===== src/rtl/rsa256_stream_frontend.sv =====
// rsa256_stream_frontend
//
// Byte-stream front end for the RSA256 decryption core. It loads modulus N,
// exponent D and one ciphertext block A from an 8-bit valid/ready receive
// stream (MSB-first within each field). It then pulses the core's start,
// waits for the core's finished pulse, and streams the OUT_BYTES low-order
// plaintext bytes out on an 8-bit valid/ready transmit stream. After each
// block only a new A is collected; N and D stay loaded.
//
// Ports
//   i_clk, i_rst_n        clock, asynchronous active-low reset
//   i_rx_data/valid       receive byte stream; o_rx_ready accepts it
//   o_tx_data/valid       transmit byte stream; i_tx_ready accepts it
//   o_core_start          one-cycle start pulse to the core
//   o_core_a/d/n          ciphertext, exponent and modulus held for the core
//   i_core_a_pow_d        core result
//   i_core_finished       core one-cycle done pulse
//
// state  | meaning
// -------+-----------------------------------------------------------
// GET_N  | shifting in KEY_BYTES modulus bytes
// GET_D  | shifting in KEY_BYTES exponent bytes
// GET_A  | shifting in KEY_BYTES ciphertext bytes
// START  | o_core_start high for this single cycle
// WAIT   | core busy; leave when i_core_finished is sampled high
// SEND   | shifting OUT_BYTES plaintext bytes out, top byte first

module rsa256_stream_frontend #(
    parameter int KEY_BYTES = 32,
    parameter int OUT_BYTES = 31
) (
    input  logic         i_clk,
    input  logic         i_rst_n,
    input  logic [7:0]   i_rx_data,
    input  logic         i_rx_valid,
    output logic         o_rx_ready,
    output logic [7:0]   o_tx_data,
    output logic         o_tx_valid,
    input  logic         i_tx_ready,
    output logic         o_core_start,
    output logic [255:0] o_core_a,
    output logic [255:0] o_core_d,
    output logic [255:0] o_core_n,
    input  logic [255:0] i_core_a_pow_d,
    input  logic         i_core_finished
);

    localparam int CW = $clog2(KEY_BYTES);
    localparam int OW = 8 * OUT_BYTES;

    typedef enum logic [2:0] {
        GET_N,
        GET_D,
        GET_A,
        START,
        WAIT,
        SEND
    } state_t;

    state_t          state_q;
    state_t          state_d;
    logic [CW-1:0]   cnt_q;
    logic [255:0]    n_q;
    logic [255:0]    d_q;
    logic [255:0]    a_q;
    logic [OW-1:0]   out_q;

    logic            rx_ready;
    logic            rx_fire;
    logic            tx_fire;
    logic            last_rx;
    logic            last_tx;

    // The plaintext is below N and the protocol only carries OUT_BYTES
    // bytes, so the result bits above the output register are dropped.
    logic            unused_result_bits;
    assign unused_result_bits = ^i_core_a_pow_d[255:OW];

    assign rx_ready = (state_q == GET_N) || (state_q == GET_D) || (state_q == GET_A);
    assign rx_fire  = rx_ready && i_rx_valid;
    assign tx_fire  = (state_q == SEND) && i_tx_ready;
    assign last_rx  = (cnt_q == CW'(KEY_BYTES - 1));
    assign last_tx  = (cnt_q == CW'(OUT_BYTES - 1));

    always_comb begin
        state_d = state_q;
        case (state_q)
            GET_N:   if (rx_fire && last_rx) state_d = GET_D;
            GET_D:   if (rx_fire && last_rx) state_d = GET_A;
            GET_A:   if (rx_fire && last_rx) state_d = START;
            START:   state_d = WAIT;
            WAIT:    if (i_core_finished) state_d = SEND;
            SEND:    if (tx_fire && last_tx) state_d = GET_A;
            default: state_d = GET_N;
        endcase
    end

    always_ff @(posedge i_clk or negedge i_rst_n) begin
        if (!i_rst_n) begin
            state_q <= GET_N;
        end else begin
            state_q <= state_d;
        end
    end

    // Counter clears on every state entry, so the final byte of a field
    // both advances the state and wraps the count back to zero.
    always_ff @(posedge i_clk or negedge i_rst_n) begin
        if (!i_rst_n) begin
            cnt_q <= '0;
        end else if (state_d != state_q) begin
            cnt_q <= '0;
        end else if (rx_fire || tx_fire) begin
            cnt_q <= cnt_q + CW'(1);
        end
    end

    always_ff @(posedge i_clk or negedge i_rst_n) begin
        if (!i_rst_n) begin
            n_q <= '0;
            d_q <= '0;
            a_q <= '0;
        end else if (rx_fire) begin
            if (state_q == GET_N) n_q <= {n_q[247:0], i_rx_data};
            if (state_q == GET_D) d_q <= {d_q[247:0], i_rx_data};
            if (state_q == GET_A) a_q <= {a_q[247:0], i_rx_data};
        end
    end

    always_ff @(posedge i_clk or negedge i_rst_n) begin
        if (!i_rst_n) begin
            out_q <= '0;
        end else if ((state_q == WAIT) && i_core_finished) begin
            out_q <= i_core_a_pow_d[OW-1:0];
        end else if (tx_fire) begin
            out_q <= {out_q[OW-9:0], 8'h00};
        end
    end

    assign o_rx_ready   = rx_ready;
    assign o_tx_valid   = (state_q == SEND);
    assign o_tx_data    = out_q[OW-1 -: 8];
    assign o_core_start = (state_q == START);
    assign o_core_n     = n_q;
    assign o_core_d     = d_q;
    assign o_core_a     = a_q;

endmodule


===== config.mk =====
export PLATFORM = asap7
export DESIGN_NAME = rsa256_stream_frontend
export DESIGN_NICKNAME = d
export VERILOG_FILES = /design/src/rtl/rsa256_stream_frontend.sv
export SDC_FILE = /design/constraint.sdc
export NUM_CORES = 1
export LEC_CHECK = 0
export BUFFER_PORTS_ARGS = -buffer_cell BUFx2_ASAP7_75t_R
export CORE_MARGIN = 2
export CORE_UTILIZATION = 30
export CORNER = BC
export CTS_CLUSTER_DIAMETER = 30
export DETAILED_ROUTE_END_ITERATION = 6
export HOLD_SLACK_MARGIN = 6.0
export PLACE_DENSITY_LB_ADDON = 0.05
export RECOVER_POWER = 25
export SLEW_MARGIN = 10
export SYNTH_ARGS = -nofsm -noshare
export SYNTH_HDL_FRONTEND = slang
export SYNTH_SLANG_ARGS = --single-unit
export TNS_END_PERCENT = 50

===== constraint.sdc =====
# times in ps, capacitances in fF
create_clock -name i_clk -period 310 [get_ports i_clk]
set_input_delay 46.5 -clock i_clk [delete_from_list [all_inputs] [get_ports i_clk]]
set_output_delay 46.5 -clock i_clk [all_outputs]
set_load 10 [all_outputs]

==> results of run 1 <==
-- stage by stage --
step	utilization, %	instances
detailed placement	35.6	6721
CTS	40.0	7698
global placement	35.6	6721
finish	40.0	7704
floorplan	-	5484
global route	40.0	7704
-- how the worst min path moves through the flow --
stage / start / end / slack, ps
finish: i_rx_data[1] / o_core_n[1] / 19
global route: i_rx_data[4] / o_core_n[4] / 12
detailed placement: o_core_a[113] / o_core_a[121] / 47
CTS: i_core_a_pow_d[210] / out_q[210] / 6
floorplan: i_rst_n / cnt_q[0] / 30
global placement: o_core_a[184] / o_core_a[192] / 47
-- power groups by stage --
| stage | clock (uW) | combinational (uW) | sequential [uW] |
|---|---|---|---|
| after floorplan | 0 | 12000 | 8650 |
| after global placement | 0 | 15000 | 8750 |
| after detailed placement | 0 | 15100 | 8750 |
| after CTS | 4890 | 15700 | 8620 |
| after global routing | 5030 | 16200 | 8710 |
| final | 4810 | 15600 | 8610 |
-- kinds of logic (layout without fill, tap and decap cells) --
family / count (synthesis) / count (layout) / synth area share (%)
XOR/XNOR: 5 / 5 / 0.121
flip-flops: 1024 / 1024 / 58.6
AND/OR/NAND/NOR: 562 / 562 / 7.47
AO/OA/AOI/OAI: 1510 / 1510 / 22.8
other: 1 / 1024 / 0.00660
buffers and inverters: 1359 / 3146 / 11.1
-- registers in the layout (all words and copies together) (netlist names) --
name	flops
cnt_q	5
out_q	248
state_q	3
o_core_a	256
o_core_n	256
o_core_d	256
-- Yosys cell counts, drive strengths merged (2+ instances only) --
| cell | instances |
|---|---|
| DFFASRHQN | 1024 |
| INV | 1016 |
| OA21 | 750 |
| AO21 | 505 |
| BUF | 343 |
| NAND2 | 252 |
| OR3 | 249 |
| AO32 | 234 |
| NOR2 | 28 |
| AND2 | 14 |
| AND3 | 10 |
| AO221 | 9 |
| AO22 | 8 |
| AND4 | 4 |
| XNOR2 | 4 |
| OA211 | 3 |
| OR2 | 2 |
-- worst register-to-register path, stage by stage (launching register included) --
cell	delay, ps
DFFASRHQNx1	53
BUFx3	20
BUFx3	15
AND4x2	41
BUFx6f	26
AO32x1	87
BUFx2	14
AO21x1	11
BUFx2	13
-- layer usage --
layer	GRT usage [%]	routed length, microns
M2	21.9	8260
M3	18.8	10200
M4	5.21	2770
M5	2.76	1120
M6	0	9
M7	0	0
-- cell type report --
cell class              instances  area (sq um)
fillers                     11774          1320
flip-flops and latches       1024           388
multi-input cells            2077           202
repair buffers               2022           153
tie cells                    1024          44.8
inverters                    1016          44.5
clock buffers                  89          29.9
well taps                     433          12.6
clock inverters                19          1.62
-- what timing repair did --
item	CTS	global route
endpoints found under the setup margin	1	42
resized for setup	0	0
cloned	0	1
hold endpoints to repair	321	0
setup buffers	1	4
hold buffers	868	0
pin swaps	0	2
==> results.toml, run 1 <==
[outcome]
outcome = "complete, but fails checks"
violations = "slew limit"

[critical_path]
crit_required_ps = 373
r2r-start = "state_q[1]"
end_kind = "flop"
crit_end = "out_q[143]"
worst-r2r-cell-count = 8
cp-startpoint = "state_q[1]"
cpMaxStageDelayCell = "DFFASRHQNx1"
path_depth = 8
path_max_fanout = 70
critPathBufInv = 5
r2r_end = "out_q[143]"
startpoint_type = "flop"
arrival_ps = 360
path_cells = "BUFx3, BUFx3, AND4x2, BUFx6f, AO32x1, BUFx2, AO21x1, BUFx2"
path_delay_family = "buffers and inverters"
rrSetupSlack_ps = 14
critPathKind = "reg2reg"
critPathMaxStageDelay_ps = 53

[route]
via_per_inst = 6.91
num_vias = 53231
drtIter0Drc = 1514
routed_wirelength_microns = 22400
dr.pass1.iters = 4
remaining_drc_errors = 0
avgRoutedWirePerCell_microns = 2.90
postRouteAntennaNets = 0

[clock_tree]
cts_tree = "done"
cts.sinks = 1024
numCtsBuffers = 58
clock_latency_ps = 80
cts_buffer_depth = 3
clock-root-buffer = "BUFx16f"
htree_levels = 2
clk_pin_slew_ps = 18

[placement]
gp_congestion = 0.571
post-place-ws_ps = 55.7
post-dp-hpwl_microns = 16000
place_area_sq_um = 781
numPortBuffers = 1039

[floorplan]
start_util_pct = 30.2
die-area_sq_um = 2600
die_h_microns = 51.0
die_w_microns = 51.0
num_rows = 173
core_sq_um = 2190
io_pins = 1048

[synth]
ys.flop_type = "DFFASRHQNx1"
synth_area_leader_cell = "DFFASRHQNx1"
syn_area_sq_um = 663
synth_seq_cells = 1024
ys_seq_area_share_pct = 58.6
synthArstFlopShare_pct = 100
synth_cell_type_count = 32
postSynthCellCount = 4461
yosys-top-cells-area = "DFFASRHQNx1 59%, OA21x2 12%, INVx1 6.7%"
synth_top_area_share_pct = 58.6
syn_avg_cell_area_sq_um = 0.149
ys.warnings.count = 1

[sta]
relSlewSlack_pct = -15.1
min_period_over_period_pct = 95.5
setup_viol = 0
setup_ws_ps = 13.8
hold_violations = 0
tightest_slew_ps = 368
fin_hold_ws_ps = 19.5
min_period_ps = 296
slew_viol_final = 66
final.setup_skew_ps = 9.50
fmax_ghz = 3.38
setup_tns_ps = 0
rsz0062_at_grt = "false"

[power_and_ir_drop]
leakagePower_uw = 0.466
power.total_uw = 29000
p_sw_uw = 13200
vdd_ir_drop_max_mv = 10.8
seqPwrFrac_pct = 29.7
pwr-share-comb_pct = 53.7
p_int_uw = 15800
clockPowerShare_pct = 16.6
swShare_pct = 45.5
p_per_area_nw_per_um2 = 33100

[grt]
grt_first_pass_wirelength_microns = 31400
globalRouteOverflowTotal = 0
grt_use_total_pct = 9.85
grt_max_degree = 135
grt_pass1_vias = 46105

[finish]
drive_gt1_share_pct = 40.3
num-nets-final = 7492
layout_commonest_cell = "BUFx2"
area_growth_pct = 32.1
layout_common_cells = "1940 x BUFx2, 1024 x DFFASRHQNx1, 1024 x TIEHIx1"
fin_area_sq_um = 876
antenna_cells = 0

[hold_path]
min_path_type = "in2reg"
holdPathStages = 4

[job]
cap_violations = 0
Note: power is estimated with default switching activity, not from simulation.
==> inputs of run 2 (changes only) <==
--- a/config.mk
+++ b/config.mk
@@ -6,7 +6,7 @@
 export NUM_CORES = 1
 export LEC_CHECK = 0
-export BUFFER_PORTS_ARGS = -buffer_cell BUFx2_ASAP7_75t_R
+export BUFFER_PORTS_ARGS = -buffer_cell BUFx3_ASAP7_75t_R
 export CORE_MARGIN = 2
-export CORE_UTILIZATION = 30
+export CORE_UTILIZATION = 45
 export CORNER = BC
 export CTS_CLUSTER_DIAMETER = 30
--- a/constraint.sdc
+++ b/constraint.sdc
@@ -3,3 +3,3 @@
 set_input_delay 46.5 -clock i_clk [delete_from_list [all_inputs] [get_ports i_clk]]
 set_output_delay 46.5 -clock i_clk [all_outputs]
-set_load 10 [all_outputs]
+set_load 0.5 [all_outputs]
==> run 2 against run 1 <==
  * The run still ends with slew limit unresolved
  * Clock power shrank 20%
  * Count of clock-buffer cells in the layout shrank 5
  * Non-clock buffer count shrank 103
  * Global-route usage grew 3.3 points
  * Utilization grew 20 points
==> results.toml, run 2 (synthesized netlist as in run 1, its figures left out) <==
[outcome]
outcome = "complete, but fails checks"
violations = "slew limit"

[hold_path]
min_path_type = "in2reg"

[critical_path]
critPathBufInv = 4
end_kind = "primary output"
critPathMaxStageDelay_ps = 43
critPathMostFrequentCell = "BUFx3"
arrival_ps = 248
startpoint_type = "flop"
path_delay_family = "buffers and inverters"
path_max_fanout = 35
crit_required_ps = 264
critPathKind = "reg2out"
cpMaxStageDelayCell = "DFFASRHQNx1"
path_cells = "BUFx3, INVx3, AND3x4, BUFx4f, BUFx3"

[finish]
multi_input_area_sq_um = 202
antenna_cells = 0
fillerInstances = 8088
layout_common_cells = "1077 x BUFx3, 1024 x DFFASRHQNx1, 1024 x TIEHIx1"
area_growth_pct = 31.7
layout_commonest_cell = "BUFx3"
num-nets-final = 7385
drive_gt1_share_pct = 39.3
seq_area_sq_um = 388
post-route-util_pct = 59.9

[grt]
grt_pass1_vias = 45844
grt_first_pass_wirelength_microns = 29400
globalRouteOverflowTotal = 0
grt_max_degree = 158
grt_use_total_pct = 13.2

[route]
drtIter0Drc = 1602
dr.pass1.iters = 6
postRouteAntennaNets = 0
via_per_inst = 7.14
num_vias = 53620
remaining_drc_errors = 0
routed_wirelength_microns = 20600
avgRoutedWirePerCell_microns = 2.75

[floorplan]
start_util_pct = 45.5
core_sq_um = 1460
die_h_microns = 42.4
die-area_sq_um = 1800
io_pins = 1048
die_w_microns = 42.4
num_rows = 141

[sta]
setup_tns_ps = 0
hold_violations = 0
rsz0062_at_grt = "false"
final.setup_skew_ps = 10.1
min_period_over_period_pct = 94.9
setup_viol = 0
relSlewSlack_pct = -7.50
min_period_ps = 294
fmax_ghz = 3.40
tightest_slew_ps = 344
slew_viol_final = 96

[placement]
numPortBuffers = 1039
gp_congestion = 0.596
post-dp-hpwl_microns = 15000

[clock_tree]
cts_buffer_depth = 3
cts.sinks = 1024
clk_pin_slew_ps = 19
clock-root-buffer = "BUFx8"
clock_latency_ps = 89
numCtsBuffers = 54
cts_tree = "done"
htree_levels = 2

[power_and_ir_drop]
leakagePower_uw = 0.484
p_per_area_nw_per_um2 = 26200
vdd_ir_drop_max_mv = 13.4

[job]
cap_violations = 0
-- run 2: worst paths after layout --
kind	startpoint	endpoint	slack (ps)	cells past startpoint
worst min register to register	o_core_a[186]	o_core_a[194]	41	2
worst max-delay path	state_q[2]	o_tx_valid	16	5
max in group asynchronous	i_rst_n	o_core_a[205]	86	5
worst min-delay path	i_core_a_pow_d[52]	out_q[52]	14	5
worst max register to register	state_q[0]	out_q[102]	46	7
min in group asynchronous	i_rst_n	o_core_n[154]	40	4
-- run 2: metrics by stage --
step	hold WS (ps)	setup WS [ps]	std cells	total power, uW	instance area [sq um]
after detailed placement	47.5	50.3	6629	18800	793
after CTS	6.02	13.3	7505	22900	873
final	14.0	15.7	7512	22900	873
after global routing	6.78	6.36	7512	23600	873
after global placement	47.1	48.2	6629	18700	793
after floorplan	29.6	123	5484	15100	708
-- run 2: final cells by class --
type / count / area share, %
Tap cell: 353 / 1.18
Multi-Input combinational cell: 2077 / 23.1
Clock inverter: 15 / 0.144
Tie cell: 1024 / 5.13
Sequential cell: 1024 / 44.5
Timing Repair Buffer: 1919 / 18.3
Inverter: 1016 / 5.10
Clock buffer: 84 / 2.54
-- run 2: tightest hold or removal path, stage by stage --
cell	delay, ps
BUFx2	11
BUFx3	13
BUFx2	15
AO32x1	15
AO21x1	12
-- run 2: what timing repair did --
item                                   4_1_cts  5_1_grt
setup buffers                                3        2
hold buffers                               774        3
gates resized for setup                      0        1
gates cloned                                 0        1
setup endpoints to repair                    1       65
pin swaps                                    0        1
endpoints found under the hold margin      352        3
-- run 2: where the power goes --
group          switching (uW)  internal [uW]  leakage (uW)
registers                 816           7800         0.121
logic                    4970           5440         0.340
clock network            1800           2040        0.0227
-- run 2: layer usage --
layer  routed length (microns)  track usage [%]
M3                        9730             26.0
M7                           0                0
M2                        6430             28.0
M6                           8           0.0336
M5                        1070             3.66
M4                        3390             7.39
==> inputs of run 3 (changes only) <==
Settings changed: CELL_PAD_IN_SITES_DETAIL_PLACEMENT from default to 1, CELL_PAD_IN_SITES_GLOBAL_PLACEMENT from default to 2, CORE_MARGIN 2 to 1.5, CORE_UTILIZATION 45 to 41, CTS_BUF_LIST from default to BUFx4_ASAP7_75t_R BUFx8_ASAP7_75t_R.
==> run 3 against run 2 <==
  * The run ends with capacitance limit, slew limit unresolved
  * Critical path depth decreased by 3
  * Maximum frequency grew 5.4%
  * Die area rose by 4.0%
  * Wire length up 6.7%
  * Final cell count grew 1.7%
  * Setup slack better by 15 ps
  * Global-route usage rose by 0.57 points
  * Final area increased by 0.99%
  * Sequential power increased by 0.5%
  * Clock power grew 21%
  * Count of clock-buffer cells in the layout rose by 128
  * Largest cell class unchanged
  * Highest routed layer unchanged
==> results.toml, run 3 (synthesized netlist as in run 1, its figures left out) <==
[placement]
place_area_sq_um = 792
numPortBuffers = 1039
gp_congestion = 0.591
post-dp-hpwl_microns = 15200
placed_cells = 6643

[finish]
final_cell_count_no_fill = 7639
fillerInstances = 11556
antenna_cells = 0
drive_gt1_share_pct = 40.2
layout_commonest_cell = "BUFx3"
num-nets-final = 7444
layout_common_cells = "1083 x BUFx3, 1024 x DFFASRHQNx1, 1024 x TIEHIx1"
fin_area_sq_um = 882
area_growth_pct = 33.0

[sta]
setup_viol = 0
tightest_slew_ps = 383
hold_violations = 0
slew_viol_final = 100
fmax_ghz = 3.58
relSlewSlack_pct = -19.6
rsz0062_at_grt = "false"
min_period_ps = 279
final.setup_skew_ps = 5.65
min_period_over_period_pct = 90.1
setup_tns_ps = 0

[grt]
grt_use_total_pct = 13.7
grt_first_pass_wirelength_microns = 31300
grt_max_degree = 134
grt_pass1_vias = 49496
globalRouteOverflowTotal = 0

[clock_tree]
numCtsBuffers = 131
cts_buffer_depth = 3
clk_pin_slew_ps = 11
cts.sinks = 1024
clock_latency_ps = 81
htree_levels = 4
clock-root-buffer = "BUFx8"
cts_resized = 0
cts_tree = "done"

[outcome]
violations = "capacitance limit, slew limit"
outcome = "complete, but fails checks"

[power_and_ir_drop]
p_int_uw = 16000
leakagePower_uw = 0.486
p_per_area_nw_per_um2 = 26900
seqPwrFrac_pct = 36.5
power.total_uw = 23700
swShare_pct = 32.7
p_sw_uw = 7770
vdd_ir_drop_max_mv = 8.87
clockPowerShare_pct = 19.5
pwr-share-comb_pct = 44.0

[job]
cap_violations = 1

[route]
remaining_drc_errors = 0
via_per_inst = 7.14
routed_wirelength_microns = 22000
postRouteAntennaNets = 0
avgRoutedWirePerCell_microns = 2.88
num_vias = 54543
drtIter0Drc = 1555
dr.pass1.iters = 5

[floorplan]
die_w_microns = 43.2
start_util_pct = 41.3
num_rows = 148
core_sq_um = 1610
io_pins = 1048
die_h_microns = 43.2
die-area_sq_um = 1870

[critical_path]
critPathKind = "reg2out"
crit_required_ps = 264
end_kind = "primary output"
path_max_fanout = 45
startpoint_type = "flop"
arrival_ps = 233

[hold_path]
min_path_type = "in2reg"
-- run 3: path summary, 6_finish.rpt --
| kind | depth (start not counted) | endpoint | from | slack (ps) |
|---|---|---|---|---|
| worst min-delay path | 5 | out_q[45] | i_core_a_pow_d[45] | 18 |
| worst min register to register | 2 | o_core_a[60] | o_core_a[52] | 44 |
| worst max-delay path | 2 | o_tx_valid | state_q[1] | 31 |
| max in group asynchronous | 4 | o_core_d[85] | i_rst_n | 79 |
| worst max register to register | 5 | o_core_d[250] | state_q[1] | 37 |
| min in group asynchronous | 4 | o_core_d[72] | i_rst_n | 43 |
-- run 3: area by class of cell --
| cell class | count | area [sq um] | share of cell area, % |
|---|---|---|---|
| Sequential cell | 1024 | 388 | 44.0 |
| Clock buffer | 212 | 33.6 | 3.81 |
| Multi-Input combinational cell | 2077 | 202 | 22.9 |
| Timing Repair Buffer | 1901 | 157 | 17.8 |
| Inverter | 1016 | 44.5 | 5.05 |
| Tap cell | 371 | 10.8 | 1.23 |
| Tie cell | 1024 | 44.8 | 5.08 |
| Clock inverter | 14 | 1.04 | 0.117 |
-- run 3: layer usage --
| metal | wire (microns) | up-vias | track usage [%] |
|---|---|---|---|
| M2 | 7120 | 30897 | 28.7 |
| M3 | 10600 | 3956 | 27.6 |
| M4 | 3230 | 885 | 7.36 |
| M7 | 0 | - | 0 |
| M1 | - | 18799 | - |
| M5 | 1070 | 6 | 3.96 |
| M6 | 27 | 0 | 0.106 |
-- run 3: worst max-delay path: stages (launching register included) --
cell	delay (ps)
DFFASRHQNx1	59
AND3x4	45
BUFx3	28
-- run 3: through the flow --
step	setup WS [ps]	hold WS [ps]	utilization [%]
global route	18.7	7.94	54.9
finish	30.8	17.5	54.9
floorplan	123	29.6	-
detailed placement	54.9	43.8	49.4
global placement	59.5	44.0	49.4
CTS	3.82	6.00	55.0
-- run 3: what timing repair did --
| item | 4_1_cts | 5_1_grt |
|---|---|---|
| hold endpoints to repair | 294 | 0 |
| setup buffers | 1 | 6 |
| hold buffers | 763 | 0 |
| endpoints found under the setup margin | 1 | 1 |
| gates cloned | 0 | 0 |
-- run 3: power by group through the flow --
stage	sequential, uW	clock, uW	combinational, uW
floorplan	8650	0	6440
global placement	8730	0	9980
detailed placement	8760	0	10000
CTS	8650	4660	10400
global route	8750	4840	10900
finish	8660	4640	10500
